`src/rtl/parity_frame_rx_pkg.sv`:
```
// Shared types and helpers for the parity frame path.
// Used by both the receive checker and the transmit side.
package parity_frame_pkg;

    typedef enum logic [1:0] {
        IDLE,
        DATA,
        PARITY,
        STOP
    } rx_state_t;

    localparam logic START_BIT = 1'b0;
    localparam logic STOP_BIT = 1'b1;

    localparam logic [7:0] ERR_CNT_MAX = 8'hFF;

    // Parity bit that makes XOR(data, bit) equal to odd.
    function automatic logic calc_parity(
        input logic [15:0] data,
        input logic odd
    );
        return (^data) ^ odd;
    endfunction

endpackage

```
`src/rtl/parity_frame_err_cnt.sv`:
```
// Saturating count of errored frames for parity_frame_rx.
// Only built when PARITY_FRAME_RX_ERR_CNT_EN is defined.
module parity_frame_err_cnt
    import parity_frame_pkg::*;
(
    input  logic       clk,
    input  logic       rst_n,
    input  logic       inc,
    output logic [7:0] cnt
);

    always_ff @(posedge clk or negedge rst_n) begin
        if (!rst_n) begin
            cnt <= 8'h00;
        end else if (inc && cnt != ERR_CNT_MAX) begin
            cnt <= cnt + 8'h01;
        end
    end

endmodule

```
`src/rtl/parity_frame_rx.sv`:
```
// Strobe-qualified serial receiver/checker for parity frames.
// Optional error counter: define PARITY_FRAME_RX_ERR_CNT_EN.
module parity_frame_rx
    import parity_frame_pkg::*;
#(
    parameter int DATA_W     = 8,
    parameter bit ODD_PARITY = 1'b0
) (
    input  logic              clk,
    input  logic              rst_n,
    input  logic              sin,
    input  logic              bit_valid,
    output logic [DATA_W-1:0] dout,
    output logic              dout_valid,
    output logic              parity_err,
    output logic              frame_err,
`ifdef PARITY_FRAME_RX_ERR_CNT_EN
    output logic              busy,
    output logic [7:0]        err_cnt
`else
    output logic              busy
`endif
);

    localparam int CNT_W = (DATA_W > 1) ? $clog2(DATA_W) : 1;
    localparam logic [CNT_W-1:0] LAST = CNT_W'(DATA_W - 1);

    rx_state_t         state;
    rx_state_t         state_nx;
    logic [DATA_W-1:0] shreg;
    logic [CNT_W-1:0]  bit_cnt;
    logic              run_par;
    logic              par_bad;
    logic              stop_lat;
    logic              pend;

    always_ff @(posedge clk or negedge rst_n) begin
        if (!rst_n) begin
            state <= IDLE;
        end else begin
            state <= state_nx;
        end
    end

    always_comb begin
        state_nx = state;
        if (bit_valid) begin
            unique case (state)
                IDLE: begin
                    if (sin == START_BIT) begin
                        state_nx = DATA;
                    end
                end
                DATA: begin
                    if (bit_cnt == LAST) begin
                        state_nx = PARITY;
                    end
                end
                PARITY: state_nx = STOP;
                STOP:   state_nx = IDLE;
                default: state_nx = IDLE;
            endcase
        end
    end

    always_ff @(posedge clk or negedge rst_n) begin
        if (!rst_n) begin
            shreg    <= '0;
            bit_cnt  <= '0;
            run_par  <= 1'b0;
            par_bad  <= 1'b0;
            stop_lat <= 1'b1;
            pend     <= 1'b0;
        end else begin
            pend <= 1'b0;
            if (bit_valid) begin
                unique case (state)
                    IDLE: begin
                        if (sin == START_BIT) begin
                            bit_cnt <= '0;
                            run_par <= 1'b0;
                        end
                    end
                    DATA: begin
                        shreg[bit_cnt] <= sin;
                        run_par        <= run_par ^ sin;
                        if (bit_cnt != LAST) begin
                            bit_cnt <= bit_cnt + 1'b1;
                        end
                    end
                    PARITY: begin
                        par_bad <= ((run_par ^ sin) != ODD_PARITY);
                    end
                    STOP: begin
                        stop_lat <= sin;
                        pend     <= 1'b1;
                    end
                    default: ;
                endcase
            end
        end
    end

    // Delivery lags the stop sample by one edge; shreg is not
    // touched until the next frame's first data bit, so it is
    // still intact here even for a back-to-back start bit.
    always_ff @(posedge clk or negedge rst_n) begin
        if (!rst_n) begin
            dout       <= '0;
            dout_valid <= 1'b0;
            parity_err <= 1'b0;
            frame_err  <= 1'b0;
        end else begin
            dout_valid <= pend;
            if (pend) begin
                dout       <= shreg;
                parity_err <= par_bad;
                frame_err  <= (stop_lat != STOP_BIT);
            end
        end
    end

    assign busy = (state != IDLE);

`ifdef PARITY_FRAME_RX_ERR_CNT_EN
    logic err_inc;

    assign err_inc = pend & (par_bad | (stop_lat != STOP_BIT));

    parity_frame_err_cnt u_err_cnt (
        .clk   (clk),
        .rst_n (rst_n),
        .inc   (err_inc),
        .cnt   (err_cnt)
    );
`endif

endmodule

```
`config.mk`:
```
export PLATFORM = asap7
export DESIGN_NAME = parity_frame_rx
export DESIGN_NICKNAME = d
export VERILOG_FILES = /design/src/rtl/parity_frame_rx_pkg.sv /design/src/rtl/parity_frame_err_cnt.sv /design/src/rtl/parity_frame_rx.sv
export SDC_FILE = /design/constraint.sdc
export NUM_CORES = 1
export LEC_CHECK = 0
export BUFFER_PORTS_ARGS = -buffer_cell BUFx4_ASAP7_75t_R
export CORE_ASPECT_RATIO = 0.7
export CORE_UTILIZATION = 62
export CORNER = TC
export DETAILED_ROUTE_END_ITERATION = 7
export GPL_TIMING_DRIVEN = 1
export MAX_ROUTING_LAYER = M5
export PLACE_DENSITY = 0.85
export SYNTH_ARGS = -nofsm -noshare
export SYNTH_HDL_FRONTEND = slang
export SYNTH_SLANG_ARGS = --single-unit
```
`constraint.sdc`:
```
# times in ps, capacitances in fF
create_clock -name clk -period 660 [get_ports clk]
set_clock_uncertainty 10 [all_clocks]
set_input_delay 33 -clock clk [delete_from_list [all_inputs] [get_ports clk]]
set_output_delay 33 -clock clk [all_outputs]
set_load 1 [all_outputs]
```
Yosys cells after proc, flatten, opt, wreduce, memory -nomap -nowiden
Cells that the tools add are included.
{ "op_classes": {"muxes": 13, "order_cmp": 2, "n_addsub": 1, "n_div": 0, "n_reduce_logical": 10, "shift": 0, "n_eq_ne": 8, "n_bitwise": 2, "multipliers": 0} }
{ "op_table": {"columns": ["op", "n"], "rows": [
  ["bitwise mux 8 bit", 1],
  ["case mux 2 bit (4 select lines)", 1],
  ["two-way mux 3 bit", 2],
  ["inequality test 2 bit (second input constant)", 3],
  ["case mux 3 bit (2 select lines)", 1],
  ["AND reduction 2 bit", 3],
  ["AND reduction 3 bit", 2],
  ["equality test 2 bit (second input constant)", 2],
  ["< comparator 3 x 4 -> 1 bit (second input constant)", 1],
  ["two-way mux 1 bit", 4],
  ["two-way mux 2 bit", 2],
  ["AND reduction 4 bit", 1],
  ["nonzero test 2 bit", 2],
  ["adder 3 x 1 -> 3 bit (second input constant)", 1],
  ["demux 1 bit (select 3 bit)", 1],
  ["equality test 3 bit (second input constant)", 1],
  ["greater-or-equal comparator 3 x 1 -> 1 bit (second input constant)", 1],
  ["inequality test 3 bit (second input constant)", 1],
  ["equality test 2 x 1 -> 1 bit (second input constant)", 1],
  ["logical NOT 2 bit", 1],
  ["case mux 1 bit (2 select lines)", 1],
  ["logical AND 1 bit", 1],
  ["NOT 1 bit", 1],
  ["bitwise XOR 1 bit", 1]
]} }
{ "word_totals": {"out_inout_bits": 12, "reg_bits": 28, "latch_bits": 0, "mem_bits_ro": 0, "ramBits": 0, "inputBits": 4, "mem_count": 0, "wordCells": 47} }

Depth between registers and ports, before layout
Gate-level depths: netlist of the first run.
{ "logic_depth": {"depth_word": 5, "depth_mapped": 6, "mapped_depth_nobuf": 4} }

Worst setup path before layout of the first run
OpenSTA, ideal clock, no wires.
{ "synth_timing": {"path_type": "reg2reg", "from": "register bit_cnt[0]", "to": "register shreg[7]", "setup_time_ps": 18.8, "slack_ps": 427.5, "path_buffers": 1, "t_required_ps": 631.2, "path_stages_with_launch": 6, "synth_period_minus_slack_ps": 232.5, "arrival_ps": 203.7, "path_cell_list": "DFFASRHQNx1 -> BUFx6f -> OR3x1 -> OR4x1 -> NAND2x1 -> OA21x2"} }
{ "synth_between": {"elab_chain_cells": 5, "word_cells_on_any_way": 6, "classes_between": "order compare (2); mux (3); reduce/logical (1)"} }
{ "synth_rtl": {"columns": ["element", "line", "rtl"], "rows": [
  ["start, declared", "parity_frame_rx.sv:31", "logic [CNT_W-1:0] bit_cnt;"],
  ["start signal, assigned", "parity_frame_rx.sv:88", "bit_cnt <= bit_cnt + 1'b1;"],
  ["< comparator 3 x 4 -> 1 bit (not written as such) or greater-or-equal comparator 3 x 1 -> 1 bit (tied branches)", "parity_frame_rx.sv:85", "shreg[bit_cnt] <= sin;"],
  ["logical AND 1 bit (not written as such)", "parity_frame_rx.sv:85", null],
  ["two-way mux 1 bit (not written as such)", "parity_frame_rx.sv:85", null],
  ["demux 1 bit (select 3 bit) *", "parity_frame_rx.sv:85", null],
  ["bitwise mux 8 bit *", "parity_frame_rx.sv:85", null],
  ["end signal, assigned by index", "parity_frame_rx.sv:85", null],
  ["end, declared", "parity_frame_rx.sv:30", "logic [DATA_W-1:0] shreg;"]
]} }
Mark *: on every way between the ends. The rest lies on a longest branch, timed or not.
A chain may end at the register's enable or synchronous reset.

Worst setup path after layout of the first run
{ "layout_timing": {"from": "register state[0]", "to": "register shreg[1]"} }
{ "layout_between": {"elab_chain_cells": 2} }
{ "layout_rtl": {"columns": ["element", "line", "rtl"], "rows": [
  ["start, declared", "parity_frame_rx.sv:28", "rx_state_t state;"],
  ["start signal, assigned", "parity_frame_rx.sv:41", "state <= state_nx;"],
  ["equality test 2 x 1 -> 1 bit", "parity_frame_rx.sv:77", "unique case (state)"],
  ["AND reduction 2 bit (no line)", null, null]
]} }
Every way passes these cells.

==> results of run 1 <==
[layout by cell type (no fill, tap or decap)]
cell         count
AOI21x1          8
BUFx4           15
AND3x1           9
OA211x2          1
AOI22x1          1
TIEHIx1         28
AND4x1           6
OAI22x1          1
OR2x2            5
OR4x1            2
OR3x1            2
INVx3            1
BUFx2            7
DFFASRHQNx1     28
INVx1           18
AND2x2           5
INVx4            1
XNOR2x2          1
NAND2x1         13
NOR2x1           8
AO21x1           5
OAI21x1          1
OA21x2          11
[layer usage]
layer,GRT usage,routed length (um),vias up
M1,-,-,490
M2,0.146,110,673
M3,0.136,148,72
M6,-,0,0
M7,-,0,-
M5,0.0243,9,0
M4,0.0222,29,11
[cell type report]
type | instances | share of cell area
Clock buffer | 3 | 0.00931
Tie cell | 28 | 0.0521
Sequential cell | 28 | 0.452
Timing Repair Buffer | 19 | 0.0776
Clock inverter | 1 | 0.00310
Multi-Input combinational cell | 79 | 0.327
Inverter | 19 | 0.0372
Tap cell | 34 | 0.0422
[Yosys cell counts, drive strengths merged (5+ instances only)]
cell       instances
AND4               6
BUF               10
NOR2               8
OA21              11
NAND2             13
AOI21              8
AND3               9
OR2                5
AO21               5
INV               19
AND2               5
DFFASRHQN         28
[worst min-delay path, stage by stage]
cell and delay [ps]:
BUFx2 15, BUFx4 31, OA21x2 25
[path summary, 6_finish.rpt]
kind                       cells after the start                   end
max                                            4  shreg[1]$_DFFE_PN0P_
min                                            3  shreg[7]$_DFFE_PN0P_
min reg2reg                                    1  shreg[4]$_DFFE_PN0P_
max reg2reg                                    4  shreg[1]$_DFFE_PN0P_
max in group asynchronous                      3  stop_lat$_DFFE_PN1P_
min in group asynchronous                      3  state[1]$_DFFE_PN0P_
[state kept, by name, indices dropped and copies added, names as in the netlist, 2 cells and up]
register	cells
state	2
bit_cnt	3
dout	8
shreg	8
[report_power, final]
group          switching, mW  internal, mW
sequential            0.0223        0.0829
clock                 0.0153       0.00542
combinational         0.0449        0.0532
[cell families (layout without fill, tap and decap cells)]
family / Yosys count / in the layout / synth area share
flops: 28 / 28 / 0.529
xor+xnor: 1 / 1 / 0.00800
buf+inv: 29 / 42 / 0.0858
other cells: 1 / 28 / 0.00218
simple gates: 50 / 50 / 0.224
compound gates: 28 / 28 / 0.151
[metrics by stage]
step                      cell area [um^2]  hold slack (ps)  setup WS (ps)  cells  utilization
after global placement                22.9             37.2            404    203        0.739
after floorplan                       21.2            -3.67            427    164            -
after global routing                  23.5             15.4            384    211        0.758
after detailed placement              22.9             37.8            399    203        0.739
final                                 23.5             16.4            390    211        0.758
after CTS                             23.4            0.217            390    210        0.756
==> flow_summary_export.csv, run 1 <==
group,metric,value,unit
run_status,outcome,"completed",
setup_path,critical_path.slowest_cell,"DFFASRHQNx1",
hold_path,hp-class,"input port to register",
route,vias,1246,
logic_synthesis,ys_ff_latch,28,
grt,grt_pass1_vias,1102,
route,drt-initial-drc-count,16,
setup_path,startpoint,"state[0]$_DFFE_PN0P_",
clocking,clock_latency,52,ps
logic_synthesis,yosysTopAreaCellShare,0.529,
grt,grt_pass1_wl,499,um
placed_design,gp_congestion,0.597,
floorplanning,fp-row-count,17,
setup_path,cp-end-kind,"register",
setup_path,slowest_delay,104,ps
setup_path,path_cells,"INVx4 -> AND4x1 -> AND3x1 -> OR2x2",
timing,fin_crit_sh,0.409,
placed_design,portBuffers,15,
route,wire_per_inst,1.41,um
cells_and_area,multi_input_area,7.67,um^2
clocking,postCtsSetupBuffers,0,
floorplanning,dieArea,59.4,um^2
logic_synthesis,seq_area_frac_synth,0.529,
floorplanning,core-area,31.0,um^2
setup_path,crit_fanout,8,
timing,fmax,3.70,GHz
clocking,h-tree-depth,1,
timing,slew_headroom,0.500,
cells_and_area,regArea,10.6,um^2
cells_and_area,num-nets-final,182,
timing,rsz0062_at_grt,"no",
floorplanning,die_h,6.76,um
logic_synthesis,synth_top_cell_by_area,"DFFASRHQNx1",
route,wl,297,um
clocking,hold_buffers,3,
logic_synthesis,syn_area_per_cell,0.146,um^2
timing,hold_violations,0,
placed_design,dp_hpwl,216,um
cells_and_area,drive_gt1_frac,0.266,
logic_synthesis,synthArstFlopShare,1.00,
setup_path,rrSetupSlack,390,ps
pwr,vdd_drop_max,2.31,mV
cells_and_area,fill_cells,144,
timing,drv_slew,0,
logic_synthesis,synthDistinctLibCells,23,
pwr,power,0.224,mW
clocking,cts.sinks,28,
flow_run,drv_cap,0,
logic_synthesis,synthFlopType,"DFFASRHQNx1",
clocking,cts_tree,"done",
setup_path,r2r_start,"state[0]$_DFFE_PN0P_",
timing,final-setup-viol-count,0,
route,drtPass1Iterations,2,
pwr,powerDensity,9540,nW/um^2
setup_path,crit_type,"register to register",
logic_synthesis,synth_area,20.0,um^2
setup_path,cp_num_buf_inv,1,
clocking,cts_made_buffers,3,
floorplanning,io-pin-count,16,
route,drc_errors,0,
setup_path,cp_data_arrival_time,299,ps
floorplanning,start_util,0.647,
cells_and_area,diodes,0,
timing,finalCriticalPeriod,270,ps
timing,worst_slew_pin_slew,160,ps
route,ant_nets,0,
clocking,cts_root_buf,"BUFx2",
setup_path,start_kind,"register",
clocking,cts_resized,0,
grt,overflow,0,
pwr,p_leak,14.9,nW
setup_path,worstPathRequired,689,ps
timing,tns,0,ps
grt,grt_max_degree,29,
logic_synthesis,ys_warn_count,1,
grt,grt_usage,0.0875,
hold_path,hp-start,"sin",
clocking,cts_buffer_depth,2,
setup_path,crit_family,"simple AND/OR/NAND/NOR gates",
route,viasPerCell,5.91,
cells_and_area,area_delta_synth_final,17.2,%
floorplanning,die_x,8.80,um
clocking,path_clk_slew,48,ps
logic_synthesis,synthCells,137,
logic_synthesis,yosys-top-cells-area,"DFFASRHQNx1 53%, NAND2x1 5.7%, OA21x2 5.6%",
No activity file was read; power rests on OpenSTA's default activity.
==> run 2, diff against run 1 <==
--- a/config.mk
+++ b/config.mk
@@ -5,14 +5,15 @@
 export SDC_FILE = /design/constraint.sdc
 export NUM_CORES = 1
 export LEC_CHECK = 0
+export ABC_AREA = 1
 export BUFFER_PORTS_ARGS = -buffer_cell BUFx4_ASAP7_75t_R
 export CORE_ASPECT_RATIO = 0.7
-export CORE_UTILIZATION = 62
+export CORE_UTILIZATION = 59
 export CORNER = TC
 export DETAILED_ROUTE_END_ITERATION = 7
 export GPL_TIMING_DRIVEN = 1
 export MAX_ROUTING_LAYER = M5
-export PLACE_DENSITY = 0.85
+export PLACE_DENSITY = 0.81
 export SYNTH_ARGS = -nofsm -noshare
 export SYNTH_HDL_FRONTEND = slang
 export SYNTH_SLANG_ARGS = --single-unit
==> constraint.sdc (replaced) <==
# times in ps, capacitances in fF
create_clock -name clk -period 270 [get_ports clk]
set_clock_uncertainty 10 [all_clocks]
set_input_delay 13.5 -clock clk [delete_from_list [all_inputs] [get_ports clk]]
set_output_delay 13.5 -clock clk [all_outputs]
set_load 1 [all_outputs]
==> run 2 against run 1 <==
  * Worst setup slack got worse by 370 ps
  * Hold slack worse by 15 ps
  * Sequential share of layout area down 5.6 points
  * Wire length increased by 11%
  * Critical path type is now register to output port
  * Critical endpoint is now busy
  * Largest cell class unchanged
==> flow_summary_export.csv, run 2 <==
group,metric,value,unit
run_status,outcome,"completed",
cells_and_area,final_cell_mix,"28 x DFFASRHQNx1, 28 x TIEHIx1, 26 x INVx1",
cells_and_area,drive_gt1_frac,0.213,
setup_path,cp-end-kind,"output port",
route,drc_errors,0,
floorplanning,io-pin-count,16,
logic_synthesis,synth.most_common_cell,"DFFASRHQNx1",
clocking,cts_tree,"done",
timing,fmax,3.95,GHz
floorplanning,start_util,0.634,
placed_design,portBuffers,15,
cells_and_area,area_delta_synth_final,18.4,%
setup_path,critical_path.slowest_cell,"DFFASRHQNx1",
route,wire_per_inst,1.35,um
floorplanning,die_x,9.40,um
setup_path,crit_type,"register to output port",
clocking,path_clk_slew,49,ps
route,drt-initial-drc-count,37,
floorplanning,fp-row-count,18,
timing,fin_crit_sh,0.938,
cells_and_area,num-nets-final,212,
clocking,cts_made_buffers,3,
cells_and_area,top_regs,"dout (8), shreg (8), bit_cnt (3)",
floorplanning,core-area,35.7,um^2
placed_design,gp_congestion,0.545,
timing,whs,1.06,ps
setup_path,crit_family,"flip-flops",
setup_path,r2r_start,"state[0]$_DFFE_PN0P_",
route,vias,1367,
clocking,cts_root_buf,"BUFx2",
clocking,cts.sinks,28,
hold_path,hold_path_end,"stop_lat$_DFFE_PN1P_",
setup_path,cp_num_buf_inv,2,
hold_path,hold_depth,3,
timing,drv_slew,0,
placed_design,dp_slack,29.9,ps
grt,grt_pass1_vias,1348,
placed_design,dp_hpwl,256,um
clocking,h-tree-depth,1,
timing,worst_slew_pin_slew,126,ps
setup_path,start_kind,"register",
route,viasPerCell,5.63,
grt,grt_pass1_wl,586,um
clocking,cts_buffer_depth,2,
logic_synthesis,synth_top_cell_by_area,"DFFASRHQNx1",
logic_synthesis,synthArstFlopShare,1.00,
pwr,vdd_drop_max,5.06,mV
pwr,p_leak,16.8,nW
setup_path,rrSetupSlack,26,ps
setup_path,slowest_delay,91,ps
setup_path,path_cells,"BUFx3 -> NAND2x1 -> BUFx4",
setup_path,cp_data_arrival_time,230,ps
logic_synthesis,yosysTopAreaCellShare,0.469,
setup_path,crit_fanout,4,
timing,rsz0062_at_grt,"no",
route,wl,329,um
setup_path,rr_endpoint,"shreg[6]$_DFFE_PN0P_",
flow_run,drv_cap,0,
logic_synthesis,syn_area_per_cell,0.144,um^2
hold_path,hp-start,"sin",
logic_synthesis,ys_warn_count,1,
clocking,clock_latency,53,ps
setup_path,reg2regPathDepth,5,
grt,grt_usage,0.0882,
pwr,powerDensity,20800,nW/um^2
setup_path,worstPathRequired,247,ps
timing,hold_violations,0,
logic_synthesis,synthCells,157,
grt,grt_max_degree,29,
logic_synthesis,seq_area_frac_synth,0.469,
logic_synthesis,synth.cells.most_frequent,"28 x DFFASRHQNx1, 26 x INVx1, 19 x NOR2x1, 16 x NAND2x1, 15 x AO21x1",
cells_and_area,finalNonFillerCells,243,
timing,tns,0,ps
grt,overflow,0,
cells_and_area,fill_cells,181,
cells_and_area,diodes,0,
timing,setup_slack,16.8,ps
hold_path,hp-class,"input port to register",
timing,final-setup-viol-count,0,
logic_synthesis,yosys-top-cells-area,"DFFASRHQNx1 47%, NOR2x1 7.3%, NAND3x1 7.1%",
logic_synthesis,synthFlopType,"DFFASRHQNx1",
cells_and_area,multi_input_area,9.80,um^2
placed_design,dp.cells,232,
route,ant_nets,0,
timing,finalCriticalPeriod,253,ps
logic_synthesis,synthDistinctLibCells,24,
logic_synthesis,ys_ff_latch,28,
logic_synthesis,synth_area,22.6,um^2
clocking,postCtsSetupBuffers,0,
floorplanning,die_h,7.18,um
timing,slew_headroom,0.606,
floorplanning,dieArea,67.5,um^2
route,drtPass1Iterations,3,
cells_and_area,regArea,10.6,um^2
[run 2: cell types whose count changed in the layout (fill, tap and decap cells not counted), sizes merged, moves of 5 or more]
cell / delta
NOR2: +12
INV: +11
NAND3: +11
OAI21: +11
AO21: +10
OA21: -9
AND3: -7
BUF: +7
AND4: -6
NAND2: +5
OR2: -5
[run 2: repair_timing]
action                                 CTS  global route
gates resized for setup                  0             0
hold buffers                             6             1
endpoints found under the hold margin   39             5
[run 2: report_power, final]
group | internal [mW] | switching, mW
combinational | 0.125 | 0.158
clock | 0.0133 | 0.0377
sequential | 0.184 | 0.0388
[run 2: how the worst max path moves through the flow]
| stage | cells past startpoint | startpoint | to |
|---|---|---|---|
| floorplan | 5 | bit_cnt[1]$_DFFE_PN0P_ | bit_cnt[1]$_DFFE_PN0P_ |
| global placement | 3 | state[0]$_DFFE_PN0P_ | bit_cnt[2]$_DFFE_PN0P_ |
| detailed placement | 3 | state[0]$_DFFE_PN0P_ | bit_cnt[2]$_DFFE_PN0P_ |
| CTS | 3 | state[1]$_DFFE_PN0P_ | busy |
| global route | 3 | state[1]$_DFFE_PN0P_ | busy |
| finish | 3 | state[1]$_DFFE_PN0P_ | busy |
[run 2: routing by layer]
metal  routed length (um)  vias up  GRT usage
M1                      -      553          -
M2                    138      746      0.160
M3                    163       61      0.138
M4                     24        7     0.0212
M5                      3        0    0.00925
M6                      0        0          -
M7                      0        -          -
[run 2: worst min-delay path, stage by stage]
cell    delay, ps
BUFx2          15
BUFx4          32
AO21x1         25
[run 2: final cells by class]
type                    instances  share of cell area
clock buffers                   3             0.00816
clock inverters                 1             0.00272
inverters                      30              0.0533
multi-input cells              91               0.366
flip-flops and latches         28               0.396
well taps                      36              0.0392
tie cells                      28              0.0457
repair buffers                 26              0.0892
[run 2: through the flow]
stage | util | power [mW] | instance area (um^2)
2_1_floorplan | - | 0.450 | 23.8
3_3_place_gp | 0.728 | 0.505 | 26.0
3_5_place_dp | 0.728 | 0.510 | 26.0
4_1_cts | 0.749 | 0.559 | 26.7
5_1_grt | 0.751 | 0.579 | 26.8
6_report | 0.751 | 0.556 | 26.8
[run 2: cells by family after synthesis]
kind of cell | after synthesis | share of synthesized area
buf+inv | 37 | 0.0960
flops | 28 | 0.469
compound gates | 34 | 0.157
xor+xnor | 2 | 0.0142
simple gates | 55 | 0.262
other cells | 1 | 0.00193
==> run 3, diff against run 2 <==
--- a/config.mk
+++ b/config.mk
@@ -14,6 +14,7 @@
 export GPL_TIMING_DRIVEN = 1
 export MAX_ROUTING_LAYER = M5
 export PLACE_DENSITY = 0.81
+export RECOVER_POWER = 100
 export SYNTH_ARGS = -nofsm -noshare
 export SYNTH_HDL_FRONTEND = slang
 export SYNTH_SLANG_ARGS = --single-unit
==> run 3 against run 2 <==
  * Sequential power about the same
  * Global-route usage is the same
  * Utilization fell by 0.57 points
  * Count of clock-buffer cells in the layout stayed put
  * Non-clock buffer count is the same
  * Die area is the same
  * Sequential share of layout area is 0.30 points higher
  * Flip-flop and latch count stayed put
  * First-iteration DRC count increased by 2.7%
  * Largest power group unchanged
==> flow_summary_export.csv, run 3 (synthesized netlist as in run 2, its figures left out) <==
group,metric,value,unit
route,ant_nets,0,
clocking,cts_resized,0,
cells_and_area,area_delta_synth_final,17.5,%
setup_path,reg2regPathDepth,5,
floorplanning,die_h,7.18,um
route,drc_errors,0,
timing,fin_crit_sh,0.931,
setup_path,start_kind,"register",
timing,worst_slew_pin_slew,126,ps
clocking,clock_latency,53,ps
pwr,p_leak,16.6,nW
grt,grt_pass1_vias,1348,
placed_design,gp_congestion,0.545,
clocking,cts.sinks,28,
grt,grt_use_m4,0.0212,
timing,hold_violations,0,
timing,tns,0,ps
run_status,outcome,"completed",
grt,gr-usage-m2,0.160,
grt,busiest_layer,"M2",
clocking,cts_made_buffers,3,
floorplanning,io-pin-count,16,
floorplanning,fp-row-count,18,
cells_and_area,diodes,0,
timing,fmax,3.98,GHz
route,wire_per_inst,1.35,um
route,drt-initial-drc-count,38,
setup_path,crit_fanout,7,
clocking,cts_root_buf,"BUFx2",
route,drtPass1Iterations,3,
floorplanning,die_x,9.40,um
pwr,vdd_drop_max,4.96,mV
grt,grt_max_degree,29,
grt,grt_usage,0.0882,
cells_and_area,final_cell_mix,"28 x DFFASRHQNx1, 28 x TIEHIx1, 26 x INVx1",
setup_path,cp-end-kind,"register",
grt,overflow,0,
clocking,cts_buffer_depth,2,
timing,rsz0062_at_grt,"no",
hold_path,hold_depth,3,
flow_run,drv_cap,0,
floorplanning,start_util,0.634,
grt,grt_pass1_wl,586,um
timing,whs,1.02,ps
clocking,path_clk_slew,49,ps
placed_design,portBuffers,15,
setup_path,crit_type,"register to register",
placed_design,dp_hpwl,256,um
pwr,powerDensity,20700,nW/um^2
route,vias,1365,
grt,gr-usage-m3,0.138,
placed_design,dp_slack,29.9,ps
clocking,h-tree-depth,1,
cells_and_area,drive_gt1_frac,0.203,
cells_and_area,fill_cells,186,
floorplanning,dieArea,67.5,um^2
cells_and_area,num-nets-final,212,
floorplanning,core-area,35.7,um^2
setup_path,worstPathRequired,293,ps
clocking,cts_tree,"done",
timing,setup_slack,18.7,ps
route,wl,328,um
pwr,power,0.551,mW
timing,drv_slew,0,
cells_and_area,utilization,0.745,
timing,final-setup-viol-count,0,
route,viasPerCell,5.62,
timing,finalCriticalPeriod,251,ps
setup_path,cp_data_arrival_time,274,ps
hold_path,hp-class,"input port to register",
timing,slew_headroom,0.605,
cells_and_area,top_regs,"dout (8), shreg (8), bit_cnt (3)",
## run 3: critical path: stages (launching register included)
cell	delay (ps)
DFFASRHQNx1	92
INVx4	25
NAND2x2	25
NOR2x1	36
AO21x1	33
OAI21x1	9
## run 3: per-layer routing
metal,wire length [um],share of wire
M2,139,0.42
M3,162,0.49
M4,23,0.070
M5,3,0.0091
M6,0,0
M7,0,0
## run 3: worst paths after layout
| path | from | end | slack (ps) |
|---|---|---|---|
| max | state[0]$_DFFE_PN0P_ | shreg[6]$_DFFE_PN0P_ | 19 |
| min | sin | stop_lat$_DFFE_PN1P_ | 1 |
| max reg2reg | state[0]$_DFFE_PN0P_ | shreg[6]$_DFFE_PN0P_ | 19 |
| min reg2reg | stop_lat$_DFFE_PN1P_ | frame_err$_DFFE_PN0P_ | 56 |
| max in group asynchronous | rst_n | stop_lat$_DFFE_PN1P_ | 174 |
| min in group asynchronous | rst_n | state[0]$_DFFE_PN0P_ | 12 |
## run 3: timing repair
action                    in CTS  in global routing
hold buffers                   6                  1
hold endpoints to repair      39                  5
setup buffers                  0                  0
## run 3: layout make-up
cell class                 instances  area [um^2]  share of cell area
sequential                        28         10.6               0.399
clock inverter                     1       0.0729             0.00274
multi-input combinational         91         9.61               0.361
clock buffer                       3        0.219             0.00822
tap                               36         1.05              0.0395
timing repair buffer              26         2.38              0.0894
inverter                          30         1.43              0.0537
tie                               28         1.22              0.0461
## run 3: power by group
part	switching, mW	internal, mW	leakage (nW)
Clock	0.0376	0.0133	0.281
Combinational	0.154	0.123	11.7
Sequential	0.0390	0.184	4.65
## run 3: per-stage QoR
step | cell area (um^2) | instances
2_1_floorplan | 23.8 | 184
3_3_place_gp | 26.0 | 232
3_5_place_dp | 26.0 | 232
4_1_cts | 26.7 | 242
5_1_grt | 26.6 | 243
6_report | 26.6 | 243
